[src/rtl/channel_sweep_control_pkg.sv]
// Shared constants, state encoding and word-packing helper for the channel sweep controller.
package channel_sweep_control_pkg;

  localparam int CHANNEL_WIDTH = 6;
  localparam int DATA_WIDTH    = 16;
  localparam int TAG_WIDTH     = DATA_WIDTH - CHANNEL_WIDTH;

  localparam logic [TAG_WIDTH-1:0] HEADER_TAG_DEFAULT     = 10'h3C5;
  localparam logic [TAG_WIDTH-1:0] TAIL_TAG_DEFAULT       = 10'h3A5;
  localparam int                   CONFIG_TIMEOUT_DEFAULT = 50000;

  typedef logic [2:0] sweepState_t;

  localparam sweepState_t IDLE        = 3'd0;
  localparam sweepState_t LOAD_MASK   = 3'd1;
  localparam sweepState_t WAIT_CONFIG = 3'd2;
  localparam sweepState_t HEADER      = 3'd3;
  localparam sweepState_t START_SWEEP = 3'd4;
  localparam sweepState_t WAIT_ACQ    = 3'd5;
  localparam sweepState_t TAIL        = 3'd6;
  localparam sweepState_t NEXT        = 3'd7;

  // Header and tail words carry the tag in the upper bits and the channel in the lower bits.
  function automatic logic [DATA_WIDTH-1:0] tagWord(input logic [TAG_WIDTH-1:0] tag,
                                                    input logic [CHANNEL_WIDTH-1:0] channel);
    return {tag, channel};
  endfunction

endpackage

[src/rtl/config_timeout_counter.sv]
// Counts cycles spent waiting for slow-control configuration; expired flags the last allowed cycle.
module config_timeout_counter #(
  parameter int LIMIT = 50000
) (
  input  logic Clk,
  input  logic reset_n,
  input  logic clear,
  input  logic enable,
  output logic expired
);

  localparam int CW = $clog2(LIMIT + 1);
  localparam logic [CW-1:0] LAST = CW'(LIMIT - 1);

  logic [CW-1:0] count;

  // Holds at LAST so an un-serviced enable never wraps back to a fresh window.
  always_ff @(posedge Clk or negedge reset_n) begin
    if (!reset_n) begin
      count <= '0;
    end else if (clear) begin
      count <= '0;
    end else if (enable && (count != LAST)) begin
      count <= count + 1'b1;
    end
  end

  assign expired = enable && (count == LAST);

endmodule

[src/rtl/channel_sweep_control.sv]
// Steps through a channel range: loads each channel mask, runs one DAC sweep, and frames the data.
module channel_sweep_control
  import channel_sweep_control_pkg::*;
#(
  parameter logic [TAG_WIDTH-1:0] HEADER_TAG     = HEADER_TAG_DEFAULT,
  parameter logic [TAG_WIDTH-1:0] TAIL_TAG       = TAIL_TAG_DEFAULT,
  parameter int                   CONFIG_TIMEOUT = CONFIG_TIMEOUT_DEFAULT
) (
  input  logic                     Clk,
  input  logic                     reset_n,
  input  logic                     Start,
  input  logic                     Stop,
  input  logic [CHANNEL_WIDTH-1:0] StartChannel,
  input  logic [CHANNEL_WIDTH-1:0] EndChannel,
  output logic [CHANNEL_WIDTH-1:0] OutChannel,
  output logic                     LoadChannelMask,
  input  logic                     MicrorocConfigDone,
  output logic                     SweepStart,
  input  logic                     ACQDone,
  input  logic [DATA_WIDTH-1:0]    SweepACQData,
  input  logic                     SweepACQData_en,
  output logic [DATA_WIDTH-1:0]    OutData,
  output logic                     OutData_en,
  input  logic                     OutFull,
  output logic                     Busy,
  output logic                     AllDone,
  output logic                     ConfigTimeout,
  output logic                     Overflow,
  output sweepState_t              DebugState
);

  // Output stream: OutData is valid in every cycle OutData_en is high; OutFull acts as
  // ready for header/tail words only. Sweep data is never held back, so a word leaving
  // while OutFull is high is flagged through Overflow instead of being stalled.

  sweepState_t              state;
  sweepState_t              stateNext;
  logic [CHANNEL_WIDTH-1:0] channel;
  logic [CHANNEL_WIDTH-1:0] channelNext;
  logic [CHANNEL_WIDTH-1:0] endLatched;
  logic                     timerClear;
  logic                     timerEnable;
  logic                     timerExpired;
  logic                     aborting;

  assign aborting = Stop && (state != IDLE);

  always_comb begin
    stateNext = state;
    case (state)
      IDLE:        if (Start && (StartChannel <= EndChannel)) stateNext = LOAD_MASK;
      LOAD_MASK:   stateNext = WAIT_CONFIG;
      WAIT_CONFIG: begin
        if (MicrorocConfigDone)    stateNext = HEADER;
        else if (timerExpired)     stateNext = IDLE;
      end
      HEADER:      if (!OutFull) stateNext = START_SWEEP;
      START_SWEEP: stateNext = WAIT_ACQ;
      WAIT_ACQ:    if (ACQDone) stateNext = TAIL;
      TAIL:        if (!OutFull) stateNext = NEXT;
      NEXT:        stateNext = (channel == endLatched) ? IDLE : LOAD_MASK;
      default:     stateNext = IDLE;
    endcase
    if (aborting) stateNext = IDLE;
  end

  // The end comparison happens before the increment, so a range ending at 63 never wraps.
  always_comb begin
    channelNext = channel;
    if ((state == IDLE) && Start) begin
      channelNext = StartChannel;
    end else if ((state == NEXT) && !aborting && (channel != endLatched)) begin
      channelNext = channel + 1'b1;
    end
  end

  // The window opens on entry to LOAD_MASK so expiry lands CONFIG_TIMEOUT cycles after the load pulse.
  assign timerClear  = (stateNext == LOAD_MASK);
  assign timerEnable = (state == LOAD_MASK) || (state == WAIT_CONFIG);

  config_timeout_counter #(
    .LIMIT (CONFIG_TIMEOUT)
  ) u_timeout (
    .Clk     (Clk),
    .reset_n (reset_n),
    .clear   (timerClear),
    .enable  (timerEnable),
    .expired (timerExpired)
  );

  always_ff @(posedge Clk or negedge reset_n) begin
    if (!reset_n) begin
      state         <= IDLE;
      channel       <= '0;
      endLatched    <= '0;
      OutChannel    <= '0;
      OutData       <= '0;
      OutData_en    <= 1'b0;
      AllDone       <= 1'b0;
      ConfigTimeout <= 1'b0;
      Overflow      <= 1'b0;
    end else begin
      state      <= stateNext;
      channel    <= channelNext;
      OutData_en <= 1'b0;
      AllDone    <= 1'b0;
      if (stateNext == LOAD_MASK) OutChannel <= channelNext;
      case (state)
        IDLE: begin
          if (Start) begin
            endLatched    <= EndChannel;
            ConfigTimeout <= 1'b0;
            Overflow      <= 1'b0;
            if (StartChannel > EndChannel) AllDone <= 1'b1;
          end
        end
        WAIT_CONFIG: begin
          if (!aborting && !MicrorocConfigDone && timerExpired) ConfigTimeout <= 1'b1;
        end
        HEADER: begin
          if (!aborting && !OutFull) begin
            OutData    <= tagWord(HEADER_TAG, channel);
            OutData_en <= 1'b1;
          end
        end
        // A word arriving alongside Stop or ACQDone is still forwarded.
        WAIT_ACQ: begin
          if (SweepACQData_en) begin
            OutData    <= SweepACQData;
            OutData_en <= 1'b1;
            if (OutFull) Overflow <= 1'b1;
          end
        end
        TAIL: begin
          if (!aborting && !OutFull) begin
            OutData    <= tagWord(TAIL_TAG, channel);
            OutData_en <= 1'b1;
          end
        end
        NEXT: begin
          if (!aborting && (channel == endLatched)) AllDone <= 1'b1;
        end
        default: ;
      endcase
    end
  end

  assign Busy            = (state != IDLE);
  assign LoadChannelMask = (state == LOAD_MASK);
  assign SweepStart      = (state == START_SWEEP);
  assign DebugState      = state;

endmodule

[config.mk]
export PLATFORM = ihp-sg13g2
export DESIGN_NAME = channel_sweep_control
export DESIGN_NICKNAME = d
export VERILOG_FILES = /design/src/rtl/channel_sweep_control_pkg.sv /design/src/rtl/config_timeout_counter.sv /design/src/rtl/channel_sweep_control.sv
export SDC_FILE = /design/constraint.sdc
export NUM_CORES = 1
export LEC_CHECK = 0
export BUFFER_PORTS_ARGS = -buffer_cell sg13g2_buf_2
export CAP_MARGIN = 20
export CELL_PAD_IN_SITES_DETAIL_PLACEMENT = 0
export CELL_PAD_IN_SITES_GLOBAL_PLACEMENT = 1
export CORE_MARGIN = 17
export CORE_UTILIZATION = 40
export CTS_BUF_LIST = sg13g2_buf_4 sg13g2_buf_8
export DETAILED_ROUTE_END_ITERATION = 7
export HOLD_SLACK_MARGIN = 0.08
export PLACE_DENSITY = 0.72
export SLEW_MARGIN = 10
export SYNTH_ARGS = -nofsm -noshare
export SYNTH_HDL_FRONTEND = slang
export SYNTH_HIERARCHICAL = 1
export SYNTH_SLANG_ARGS = --single-unit
[constraint.sdc]
create_clock -name Clk -period 2.2 [get_ports Clk]
set_clock_uncertainty 0.05 [all_clocks]
set_input_delay 0.11 -clock Clk [delete_from_list [all_inputs] [get_ports Clk]]
set_output_delay 0.11 -clock Clk [all_outputs]
set_load 0.01 [all_outputs]
# Word level (Yosys, flattened, before mapping)
# Index checks and enable logic that the tools add are counted.
# totals
mem_bits_rw	0
latch_bits	0
n_memories	0
regBits	57
out_inout_bits	32
romBits	0
inputBits	36
elab_cells	88
# op_classes
n_reduce_logical	26
shift	0
div	0
addsub	2
bitwise_logic	0
eq_ne	18
order_cmp	2
multipliers	0
n_mux	30
# ops
operator	n
2-to-1 mux 16 bit	5
case mux 16 bit (3 select lines)	1
case mux 3 bit (8 select lines)	1
2-to-1 mux 3 bit	7
adder 16 x 1 -> 16 bit (second input constant)	1
== test 16 bit (second input constant)	1
inequality test 16 bit (second input constant)	1
== test 3 bit (second input constant)	4
2-to-1 mux 6 bit	2
logical AND 1 bit	11
2-to-1 mux 1 bit	10
inequality test 2 bit (second input constant)	5
case mux 1 bit (2 select lines)	4
AND reduction 4 bit	2
adder 6 x 1 -> 6 bit (second input constant)	1
== test 3 x 1 -> 1 bit (second input constant)	2
== test 3 x 2 -> 1 bit (second input constant)	2
== test 6 bit	1
> comparator 6 bit	1
less-or-equal comparator 6 bit	1
inequality test 6 bit	1
nonzero test 2 bit	3
nonzero test 3 bit	2
logical NOT 1 bit	3
other kinds (6)	6

# Depth between registers and ports, before layout
# Gate-level depths: netlist of run 1.
# depth
depth_word	9
depth_mapped	12
mapped_depth_nobuf	10

# Modules after synthesis
# The synthesis of run 1 kept the hierarchy.
# by_module_without_submodules
mod	instances	cells_per_inst	seq_area_each_um2	area_each_um2
channel_sweep_control	1	217	2008.5	3871.5
config_timeout_counter	1	96	783.8	1587.6

# Least setup slack after synthesis of run 1
# No wires, ideal clock.
# synth_timing
path_kind	reg-to-reg
startpoint	register state[1] (netlist: DebugState[1])
endpoint	register u_timeout.count[10]
required_ps	2026
arrival_time_ps	1623
setup_time_ps	124
stages_incl_launch_ff	13
period_less_slack_ps	1796
path_slack_ps	404
path_buffers	4
path_cell_list	dfrbpq_1 buf_1 nand2b_1 a21oi_1 and3_1 nand2b_1 nand2_1 a22oi_1 a22oi_1 buf_4 buf_1 buf_1 nor2_1
# synth_between
elab_chain_cells	9
word_cells_on_any_way	24
cone_classes	8 x eq/ne; 9 x mux; 7 x reduce/logical
# synth_rtl
item	line	text
start: declaration	channel_sweep_control.sv:36	sweepState_t state;
start signal: assignment	channel_sweep_control.sv:103	state <= stateNext;
== test 3 x 1 -> 1 bit or == test 3 x 2 -> 1 bit (tied branches)	channel_sweep_control.sv:79	assign timerEnable = (state == LOAD_MASK) || (state == WAIT_CONFIG);
logical OR 1 bit (*)	channel_sweep_control.sv:79	
net timerEnable	channel_sweep_control.sv:42	logic timerEnable;
logical AND 1 bit (*)	config_timeout_counter.sv:28	assign expired = enable && (count == LAST);
net timerExpired	channel_sweep_control.sv:43	logic timerExpired;
2-to-1 mux 3 bit (*)	channel_sweep_control.sv:55	else if (timerExpired) stateNext = IDLE;
2-to-1 mux 3 bit (*)	channel_sweep_control.sv:54	if (MicrorocConfigDone) stateNext = HEADER;
case mux 3 bit (8 select lines) (*)	channel_sweep_control.sv:50	case (state)
2-to-1 mux 3 bit (*)	channel_sweep_control.sv:64	if (aborting) stateNext = IDLE;
== test 3 x 1 -> 1 bit (*)	channel_sweep_control.sv:78	assign timerClear = (stateNext == LOAD_MASK);
net timerClear	channel_sweep_control.sv:41	logic timerClear;
2-to-1 mux 16 bit or nonzero test 2 bit (tied branches)	n/a	
end signal: assignment	config_timeout_counter.sv:24	count <= count + 1'b1;
end: declaration	config_timeout_counter.sv:15	logic [CW-1:0] count;
# Mark *: on every way through the listed nets, which the timed path passes. The rest lies on a longest branch.
# A chain may end at the register's enable or synchronous reset.

# Final worst setup path of run 1
# layout_timing
startpoint	register state[2] (netlist: DebugState[2])
endpoint	register channel[5]
# layout_between
elab_chain_cells	7
word_cells_on_any_way	10
cone_classes	1 x eq/ne; 2 x mux; 7 x reduce/logical
# layout_rtl
item	line	text
nonzero test 3 bit	channel_sweep_control.sv:46	assign aborting = Stop && (state != IDLE);
logical AND 1 bit	channel_sweep_control.sv:46	
logical NOT 1 bit	channel_sweep_control.sv:72	end else if ((state == NEXT) && !aborting && (channel != endLatched)) begin
logical AND 1 bit (2 in a row)	channel_sweep_control.sv:72	
2-to-1 mux 6 bit	channel_sweep_control.sv:72	
2-to-1 mux 6 bit (*)	channel_sweep_control.sv:70	if ((state == IDLE) && Start) begin
net channelNext[5]	channel_sweep_control.sv:39	logic [CHANNEL_WIDTH-1:0] channelNext;
end signal: assignment	channel_sweep_control.sv:104	channel <= channelNext;
end: declaration	channel_sweep_control.sv:38	logic [CHANNEL_WIDTH-1:0] channel;
# Marked as above.

==> results.md, run 1 <==
* Status: finished with violations
* Failing checks: fanout limit
* Hold-critical path endpoint: DebugState[0]$_DFF_PN0_
* Taps Inserted at 0
* Clock Latency Late Sink at ~330 ps
* Seq cells post-synth at 57
* Largest net degree at the start of global routing at 17
* Worst hold path depth at 6
* GRT Metal3 Usage at 11.4%
* GRT Residual Overflow at 0
* Row cnt at 30
* Metal4 wire length at 136 µm
* Slew Viols, Final at 0
* Multi-input logic area at 0.00236 mm²
* Final hold viol count at 0
* Max incr delay on CP at 380 ps
* CP required at roughly 2400 ps
* Reg power frac at 55.2%
* Antenna violations before repair at 0
* Most frequent cell after synthesis: dfrbpq_1
* Clk sinks at 57
* Static leakage at 424 nW
* Reg-to-reg setup timing slack at slightly below 300 ps
* Die Ht at around 150 µm
* RSZ-0062 raised after global routing: no
* Leading area contributor after synthesis: dfrbpq_1
* Worst endpoint data arrival time at around 2100 ps
* Syn Area/Cell at ~17 µm²
* Most frequent cells after synthesis: dfrbpq_1 (57), nand2_1 (32), inv_1 (25)
* Via count of the first global-routing pass at 2,905
* Die Wd at about 150 µm
* P_int at 2.56 mW
* Worst Hold Class: primary input to flip-flop
* Crit-path cells: buf_2, and2_2, and3_1, and4_1, nand4_1, xor2_1, a21oi_2, dlygate4sd3_1
* Total GRT Usage at ~7.1%
* Top post-synthesis cells by area: dfrbpq_1 (51%), mux2_1 (8.0%), nand2_1 (4.3%), o21ai_1 (3.7%), xor2_1 (3.2%)
* YS warnings at 4
* Synth top area share at around half
* Clock buffer depth at 2
* Number of gates resized after cts at 0
* Sw frac at 21.1%
* Relative slew slack at 85.9%
* Die ar. at approximately 0.023 mm²
* DRC Markers at 0
* DR iter-0 viols at roughly 180
* CTS tree: done
* Clock transition at path regs at 30 ps
* R2R depth at 8
* Metal4 Track Usage GR at 0%
* Post-DRT Antenna Nets at 0
* Tcrit/Tclk final at approximately 87%
* HPWL Detailed at between 8000 and 9000 µm
* Setup TNS at 0 ps
* Nets at 484
* Post-synthesis sequential area ratio at 51.2%
* First-pass GRT wire length at between 15,000 and 20,000 µm
* Root Driver: buf_4
* Final setup fails at 0
* Post-Syn Area at between 0.005 and 0.006 mm²
* Tmin final at around 1900 ps
* I/O pins at 68
* Max FO, Critical Path at 8
* Gr busiest metal: Metal2
* Peak supply drop at 5880 µV
* Max-fanout violation count at 1
* Ys flop type: dfrbpq_1
* Capturing point of the worst reg2reg path: channel[5]$_DFF_PN0_
* Vias at 2,642
* Hold Slack at 135 ps
* Sw Pwr at a little under 700 µW
* Max_cap viols at 0
* Metal2 track utilization from global routing at 17.9%
* Routed len/inst at 24.9 µm
* Fmax at roughly 520 MHz
* Final WS setup at 289 ps
* Syn Nets at 349
* Crit path kind: flip-flop to flip-flop
* Crit Reg-Reg Startpoint: DebugState[2]$_DFF_PN0_
* CP max stage cell: dlygate4sd3_1
* Metal3 WL at roughly 5000 µm
* Total CTS buffers at 17
* Dpl ws at between 300 and 400 ps
* Power Dens Cells at between 400 and 500 mW/mm²
* Post-synthesis instance total at ~310
* Core Footprint at 0.0132 mm²
* Clock network power share at 26.8%
* Pre-antenna DRT Iters at 4
* CTS H-Tree Depth at 4
* Area Overhead vs Synth at 31.7%
* # diodes at 0
* RePlAce Congestion at 0.453
* Worst setup EP type: flip-flop
* Via density at 5.83
* HP Start: ACQDone
* Routed Metal2 length at 6020 µm
* # fillers at roughly 730
* Share of layout cells above drive strength 1 at 21.0%
* Routed wire length at 11,300 µm
* Final Util at approximately 55%
* Comb power frac at between 10% and 20%
* Register area at between 0.002 and 0.003 mm²
* Initial cell density of the core at 41.4%
* Yosys cell types at 34
* Port Buffer Count at 67
* Startpoint types: flip-flop
* Measured slew at the worst slew-check pin at 354 ps
-- sequential cells by signal (all words and copies together), names as in the netlist --
name / flops
OutData_en: 1
channel: 6
Overflow: 1
AllDone: 1
OutData: 16
ConfigTimeout: 1
u_timeout/count: 16
OutChannel: 6
endLatched: 6
DebugState: 3
-- area by class of cell --
class,instances,share of cell area [%]
clock buffer,17,5.45
clock inverter,7,0.530
multi-input combinational,215,32.8
sequential,57,38.8
timing repair buffer,131,20.3
inverter,26,1.99
-- worst max path at each step --
stage,from,endpoint,slack (ps),depth (start not counted)
finish,DebugState[2]$_DFF_PN0_,channel[5]$_DFF_PN0_,290,8
global route,u_timeout/count[0]$_DFFE_PN0P_,u_timeout/count[9]$_DFFE_PN0P_,70,10
CTS,u_timeout/count[0]$_DFFE_PN0P_,OutChannel[1]$_DFFE_PN0P_,290,9
detailed placement,u_timeout/count[0]$_DFFE_PN0P_,u_timeout/count[0]$_DFFE_PN0P_,300,10
global placement,u_timeout/count[0]$_DFFE_PN0P_,OutChannel[3]$_DFFE_PN0P_,380,9
floorplan,DebugState[1]$_DFF_PN0_,u_timeout/count[10]$_DFFE_PN0P_,400,12
-- timing repair --
action	CTS	global route
endpoints found under the hold margin	45	0
setup buffers	0	0
hold buffers	39	0
-- cells in the final DEF, fill, tap and decap left out, types with 2 or more instances in the layout --
master / netlist / final
dfrbpq_1: 57 / 57
xor2_1: 12 / 12
nor3_1: 6 / 6
a21o_1: 5 / 5
inv_1: 25 / 32
o21ai_1: 22 / 22
a22oi_1: 12 / 12
and4_1: 3 / 3
dlygate4sd3_1: 0 / 39
nor2b_1: 8 / 8
buf_1: 8 / 21
nor4_2: 3 / 3
nand2b_1: 8 / 8
and2_1: 2 / 2
nor2_1: 16 / 16
nand3b_1: 3 / 3
xnor2_1: 5 / 5
a221oi_1: 5 / 5
mux2_1: 24 / 24
nand2_1: 32 / 32
nand4_1: 6 / 6
or3_1: 3 / 3
a21oi_1: 16 / 16
and3_1: 3 / 3
buf_2: 1 / 69
buf_8: 1 / 18
nor4_1: 4 / 4
nand3_1: 12 / 12
-- critical path, delay by kind of cell (launching register included) --
kind	cells	cell delay, ps
compound gates	1	100
xor+xnor	1	140
buf+inv	2	540
flops	1	250
simple gates	4	710
-- power groups by stage --
stage / sequential (mW) / clock (mW) / combinational, mW
after floorplan: 1.80 / 0 / 0.298
after global placement: 1.80 / 0 / 0.529
after detailed placement: 1.81 / 0 / 0.538
after CTS: 1.80 / 0.891 / 0.590
after global routing: 1.82 / 0.941 / 0.647
final: 1.79 / 0.870 / 0.584
-- per-layer routing --
metal | part of all wire, % | vias to the layer above
Metal1 | - | 1407
Metal2 | 53 | 1196
Metal4 | 1.2 | 0
Metal5 | 0 | -
Metal3 | 45 | 39
-- cells by family after synthesis --
logic type	synth area share, %
mux	7.98
simple gates	19.3
buf+inv	5.62
flops	51.2
xor+xnor	4.52
compound gates	11.5
-- per-stage QoR --
| step | area [µm²] | power, mW | cells |
|---|---|---|---|
| after floorplan | 5460 | 2.10 | 313 |
| after global placement | 6120 | 2.33 | 390 |
| after detailed placement | 6120 | 2.35 | 390 |
| after CTS | 7190 | 3.28 | 453 |
| after global routing | 7190 | 3.41 | 453 |
| final | 7190 | 3.25 | 453 |
(Power assumes the default switching activity.)
==> run 2: changes to the inputs <==
Settings changed: RECOVER_POWER set to 100.
==> run 2 against run 1 <==
Against the previous run: the run still ends with fanout limit unresolved; via count increased by 0.57%; critical endpoint unchanged; total power decreased by 0.85%; maximum frequency decreased by 3.6%; global-route usage unchanged; largest power group unchanged; highest routed layer unchanged.
==> results.md, run 2 (synthesis gave the netlist of run 1 again) <==
* Status: finished with violations
* Failing checks: fanout limit
* DR iter-0 viols at 192 (+8.5%)
* Final hold viol count at 0 (unchanged)
* Routed len/inst at 24.8 µm (-0.35%)
* Die Wd at 151 µm (unchanged)
* Area Overhead vs Synth at 30.5%
* RePlAce Congestion at 0.453 (unchanged)
* Crit-path cells: buf_1, and2_2, and3_1, and4_1, nand4_1, xor2_1, a21oi_2, dlygate4sd3_1
* Share of layout cells above drive strength 1 at 13.2% (-7.7 points)
* Root Driver: buf_4
* Layout Cells excl Fill at 453 (unchanged)
* Antenna violations before repair at 0 (unchanged)
* Clk sinks at 57 (unchanged)
* Via density at 5.87 (+0.57%)
* Total CTS buffers at 17 (unchanged)
* Dpl ws at 304 ps (unchanged)
* Crit path kind: flip-flop to flip-flop
* Tcrit/Tclk final at 90.1% (+3.2 points)
* CTS H-Tree Depth at 4 (unchanged)
* Taps Inserted at 0 (unchanged)
* Setup bufs post-CTS at 0 (unchanged)
* Worst endpoint data arrival time at 2150 ps (+80 ps)
* Vias at 2,657 (+0.57%)
* Top Registers: OutData: 16 flops, u_timeout/count: 16 flops
* Clock buffer depth at 2 (unchanged)
* Setup TNS at 0 ps (unchanged)
* Max-fanout violation count at 1 (unchanged)
* Relative slew slack at 85.9% (about the same)
* HPWL Detailed at 8400 µm (unchanged)
* Post-DRT Antenna Nets at 0 (unchanged)
* Hold Slack at 128 ps (-7.41 ps)
* Die Ht at 151 µm (unchanged)
* CTS tree: done
* Most frequent cells in the layout: dfrbpq_1 (57), buf_1 (56), dlygate4sd3_1 (39)
* Fmax at 504 MHz (-3.6%)
* Startpoint types: flip-flop
* Row cnt at 30 (unchanged)
* Slew Viols, Final at 0 (unchanged)
* Final Util at 54.1% (-0.48 points)
* Cell area after layout at 0.00713 mm² (-0.88%)
* Commonest non-fill, non-tap cell in the layout: dfrbpq_1
* Clock Latency Late Sink at 330 ps (about the same)
* GRT Residual Overflow at 0 (unchanged)
* Routed wire length at 11,200 µm (-0.35%)
* Core Footprint at 0.0132 mm² (unchanged)
* Tmin final at 1980 ps (+71.4 ps)
* Total GRT Usage at 7.14% (unchanged)
* Worst setup EP type: flip-flop
* Max incr delay on CP at 380 ps (about the same)
* Register area at 0.00279 mm² (unchanged)
* CP required at 2360 ps (about the same)
* Power Dens Cells at 452 mW/mm² (about the same)
* RSZ-0062 raised after global routing: no
* Final setup fails at 0 (unchanged)
* Post-placement cell area at 0.00612 mm² (unchanged)
* Measured slew at the worst slew-check pin at 354 ps (+0.325 ps)
* DRC Markers at 0 (unchanged)
* Via count of the first global-routing pass at 2,905 (unchanged)
* Peak supply drop at 6250 µV (+6.2%)
* Worst Hold Class: primary input to flip-flop
* Nets at 484 (unchanged)
* Port Buffer Count at 67 (unchanged)
* Initial cell density of the core at 41.4% (unchanged)
* Post-Place Cells at 390 (unchanged)
* # diodes at 0 (unchanged)
* Pre-antenna DRT Iters at 4 (unchanged)
* Largest net degree at the start of global routing at 17 (unchanged)
* Max FO, Critical Path at 8 (unchanged)
* Static leakage at 424 nW (about the same)
* First-pass GRT wire length at 18,200 µm (unchanged)
* Metal2 track utilization from global routing at 17.9% (unchanged)
* GRT Metal3 Usage at 11.4% (unchanged)
* Metal4 Track Usage GR at 0% (unchanged)
* Die ar. at 0.0227 mm² (unchanged)
* # fillers at 741 (+1.6%)
* Gr busiest metal: Metal2
* I/O pins at 68 (unchanged)
* Multi-input logic area at 0.00236 mm² (unchanged)
* Final WS setup at 218 ps (-71.4 ps)
* Max_cap viols at 0 (unchanged)
* Design Power at 3.22 mW (-0.85%)
* CP max stage cell: dlygate4sd3_1
* Clock transition at path regs at 30 ps (about the same)
-- run 2: cell count changes in the layout (fill, tap and decap cells not counted) --
cell   change
buf_1     +35
buf_2     -35
-- run 2: critical path: cells and delay by family, from the launching register on --
| family | cells | cell delay [ps] |
|---|---|---|
| compound gates | 1 | 100 |
| xor+xnor | 1 | 140 |
| simple gates | 4 | 740 |
| flops | 1 | 250 |
| buf+inv | 2 | 580 |
-- run 2: layer usage --
metal / wire length [µm] / vias to the layer above
Metal1: - / 1407
Metal2: 5950 / 1211
Metal3: 5140 / 39
Metal4: 160 / 0
Metal5: 0 / -
-- run 2: report_power, final --
part	internal, mW	total [mW]	switching (mW)
logic	0.293	0.556	0.263
clock network	0.556	0.872	0.316
registers	1.68	1.79	0.107
-- run 2: cell type report --
| class | count | area share, % |
|---|---|---|
| Sequential cell | 57 | 39.2 |
| Multi-Input combinational cell | 215 | 33.1 |
| Timing Repair Buffer | 131 | 19.6 |
| Clock buffer | 17 | 5.50 |
| Inverter | 26 | 2.01 |
| Clock inverter | 7 | 0.535 |
-- run 2: repair_timing --
item,in CTS,in global routing
resized for setup,0,0
hold buffers,39,0
endpoints found under the hold margin,45,0
-- run 2: final timing paths --
check | startpoint | to | slack [ps] | cells past startpoint
min in group asynchronous | reset_n | u_timeout/count[6]$_DFFE_PN0P_ | 380 | 2
min reg2reg | OutData[6]$_DFFE_PN0P_ | OutData[6]$_DFFE_PN0P_ | 240 | 2
max reg2reg | DebugState[2]$_DFF_PN0_ | channel[5]$_DFF_PN0_ | 220 | 8
max in group asynchronous | reset_n | OutData[3]$_DFFE_PN0P_ | 1140 | 4
max | DebugState[2]$_DFF_PN0_ | channel[5]$_DFF_PN0_ | 220 | 8
min | ACQDone | DebugState[0]$_DFF_PN0_ | 130 | 6
==> run 3: changes to the inputs <==
Settings changed: SYNTH_HIERARCHICAL 1 to not set.
==> run 3 against run 2 <==
Against the previous run: the run still ends with fanout limit unresolved; sequential share of layout area is 0.18 points higher; maximum frequency is 4.2% higher; area after synthesis is 0.27% higher; wire length is 1.2% lower; clock power is 0.9% lower; hold slack worse by 38 ps; cell area is 0.46% lower; global-route usage is 0.15 points lower; critical path type unchanged; utilization is 0.47 points lower; cell count is 3.3% higher; critical endpoint is now OutData[12]$_DFFE_PN0P_.
==> results.md, run 3 <==
* Slew Viols, Final at 0 (unchanged)
* Commonest non-fill, non-tap cell in the layout: buf_1
* Max FO, Critical Path at 8 (unchanged)
* Static leakage at 427 nW (+0.85%)
* Worst hold path depth at 4 (-2)
* Vias at 2,702 (+1.7%)
* Die ar. at 0.0228 mm² (+0.21%)
* Post-placement cell area at 0.00612 mm² (unchanged)
* Register area at 0.00279 mm² (unchanged)
* # diodes at 0 (unchanged)
* Pre-antenna DRT Iters at 4 (unchanged)
* Port Buffer Count at 67 (unchanged)
* Top Metal Used: Metal4
* Failing checks: fanout limit
* RePlAce Congestion at 0.470 (+3.7%)
* Fmax at 525 MHz (+4.2%)
* Multi-input logic area at 0.00242 mm² (+2.4%)
* Top post-synthesis cells by area: dfrbpq_1 (51%), nand2_1 (4.6%), mux2_1 (4.3%), o21ai_1 (4.0%), xnor2_1 (3.7%)
* Tcrit/Tclk final at 86.5% (-3.6 points)
* Peak supply drop at 23,100 µV (+270%)
* Number of gates resized after cts at 0 (unchanged)
* DRC Markers at 0 (unchanged)
* Cell area after layout at 0.00709 mm² (-0.46%)
* I/O pins at 68 (unchanged)
* Capturing point of the worst reg2reg path: OutData[12]$_DFFE_PN0P_
* Max incr delay on CP at 390 ps (about the same)
* Die Wd at 151 µm (+0.10%)
* Crit-path cells: buf_1, nor2b_1, inv_1, nor2_1, a22oi_1, buf_1, buf_1, a22oi_1, dlygate4sd3_1
* Final hold viol count at 0 (unchanged)
* Share of layout cells above drive strength 1 at 11.8% (-1.5 points)
* Most frequent cell after synthesis: dfrbpq_1
* Simple-gate share of the synthesized area at 23.0% (+3.8 points)
* Top Registers: OutData: 16 flops, u_timeout.count: 16 flops
* Metal3 WL at 5430 µm (+5.8%)
* Clock transition at path regs at 30 ps (about the same)
* CP required at 2360 ps (about the same)
* Post-Syn Area at 0.00547 mm² (+0.27%)
* Antenna violations before repair at 0 (unchanged)
* R2R depth at 9 (+1)
* Leading area contributor after synthesis: dfrbpq_1
* Routed wire length at 11,100 µm (-1.2%)
* Post-synthesis compound-gate area fraction at 9.71% (-1.7 points)
* Synth top area share at 51.0% (-0.14 points)
* Final WS setup at 297 ps (+79.3 ps)
* Nets at 499 (+3.1%)
* Combinational family with the most area after synthesis: simple AND/OR/NAND/NOR gates
* Worst setup EP type: flip-flop
* Clock buffer depth at 2 (unchanged)
* HPWL Detailed at 8470 µm (+0.81%)
* GRT Residual Overflow at 0 (unchanged)
* Setup bufs post-CTS at 0 (unchanged)
* Clk sinks at 57 (unchanged)
* Ys flop type: dfrbpq_1
* CTS tree: done
* Final setup fails at 0 (unchanged)
* HP Start: OutFull
* Dpl ws at 541 ps (+236 ps)
* Via density at 5.77 (-1.6%)
* Area Overhead vs Synth at 29.6%
* Most common cell on crit path: buf_1
* Xor/xnor cell area share of the yosys netlist at 7.16% (+2.6 points)
* Routed len/inst at 23.7 µm (-4.4%)
* Root Driver: buf_4
* Via count of the first global-routing pass at 2,920 (+0.52%)
* Largest net degree at the start of global routing at 17 (unchanged)
* CP max stage cell: dlygate4sd3_1
* Total CTS buffers at 17 (unchanged)
* Relative slew slack at 84.1% (-1.8 points)
* RSZ-0062 raised after global routing: no
* Hold-critical path endpoint: DebugState[0]$_DFF_PN0_
* Routed Metal2 length at 5520 µm (-7.2%)
* Die Ht at 151 µm (+0.10%)
* Setup TNS at 0 ps (unchanged)
* First-pass GRT wire length at 17,800 µm (-2.1%)
* Seq cells post-synth at 57 (unchanged)
* Crit Reg-Reg Startpoint: DebugState[0]$_DFF_PN0_
* Clock Latency Late Sink at 330 ps (about the same)
* Mux cell area share after synthesis at 4.31% (-3.7 points)
* Metal4 wire length at 157 µm (-1.9%)
* Measured slew at the worst slew-check pin at 399 ps (+44.9 ps)
* Initial cell density of the core at 41.4% (-0.061 points)
* Total GRT Usage at 6.99% (-0.15 points)
* YS warnings at 1 (-3)
* Max_cap viols at 0 (unchanged)
* Core Footprint at 0.0132 mm² (+0.41%)
* Startpoint types: flip-flop
* Worst Hold Class: primary input to flip-flop
* Top delay family on crit path: buffers and inverters
* Max-fanout violation count at 1 (unchanged)
* Syn Area/Cell at 16.6 µm² (-4.6%)
* Power Dens Cells at 520 mW/mm² (+15%)
* Crit path buf inv count at 5 (+3)
* Most frequent cells in the layout: buf_1 (61), dfrbpq_1 (57), dlygate4sd3_1 (37)
* Row cnt at 30 (unchanged)
* Post-DRT Antenna Nets at 0 (unchanged)
* Worst endpoint data arrival time at 2060 ps (-90 ps)
* DR iter-0 viols at 128 (-33%)
* # fillers at 755 (+1.9%)
* Syn Nets at 365 (+4.6%)
* Post-synthesis instance total at 329 (+5.1%)
* Post-synthesis sequential area ratio at 51.0% (-0.14 points)
* Crit path kind: flip-flop to flip-flop
* Yosys cell types at 31 (-8.8%)
* Reg-to-reg setup timing slack at 300 ps (+80 ps)
* Status: finished with violations
* Most frequent cells after synthesis: dfrbpq_1 (57), nand2_1 (35), nor2_1 (27)
* Taps Inserted at 0 (unchanged)
* Tmin final at 1900 ps (-79.3 ps)
* CTS H-Tree Depth at 4 (unchanged)
==> run 3: area by class of cell <==
type / count / share of cell area, %
clock buffers: 17 / 5.53
clock inverters: 7 / 0.537
inverters: 18 / 1.38
multi-input cells: 237 / 34.1
flip-flops and latches: 57 / 39.4
repair buffers: 132 / 19.1
==> run 3: routing by layer <==
metal	vias up	GRT usage (%)
Metal1	1438	-
Metal2	1223	16.4
Metal3	41	12.0
Metal4	0	0
Metal5	-	0
==> run 3: metrics by stage <==
step	hold slack, ps	total power, mW	util, %	std cells
6_report	90.1	3.69	53.6	468
5_1_grt	93.4	3.90	53.6	468
2_1_floorplan	157	2.49	-	329
4_1_cts	84.8	3.76	54.1	468
3_3_place_gp	222	2.81	46.3	407
3_5_place_dp	226	2.82	46.3	407
==> run 3: what timing repair did <==
action / CTS / global route
hold buffers: 37 / 0
endpoints found under the setup margin: 0 / 0
hold endpoints to repair: 39 / 0
==> run 3: how the worst max path moves through the flow <==
stage / cells past startpoint / slack [ps] / endpoint / start
5_1_grt: 9 / 110 / OutData[12]$_DFFE_PN0P_ / DebugState[0]$_DFF_PN0_
4_1_cts: 9 / 290 / OutData[12]$_DFFE_PN0P_ / DebugState[2]$_DFF_PN0_
3_5_place_dp: 6 / 540 / OutChannel[0]$_DFFE_PN0P_ / DebugState[0]$_DFF_PN0_
3_3_place_gp: 6 / 620 / OutChannel[2]$_DFFE_PN0P_ / DebugState[0]$_DFF_PN0_
2_1_floorplan: 7 / 880 / u_timeout.count[15]$_DFFE_PN0P_ / DebugState[0]$_DFF_PN0_
6_report: 9 / 300 / OutData[12]$_DFFE_PN0P_ / DebugState[0]$_DFF_PN0_
==> run 3: tightest hold or removal path, stage by stage <==
cell and delay (ps):
buf_2 80, a21oi_1 70, o21ai_1 40, a21o_1 100
==> run 3: report_power, final <==
group | total, mW | internal [mW] | switching (mW)
clock | 0.864 | 0.556 | 0.307
sequential | 1.94 | 1.78 | 0.158
combinational | 0.882 | 0.433 | 0.449
==> run 3: cells by family after synthesis <==
kind of cell | count (synthesis)
mux | 13
simple gates | 143
flops | 57
compound gates | 54
buf+inv | 35
xor+xnor | 27
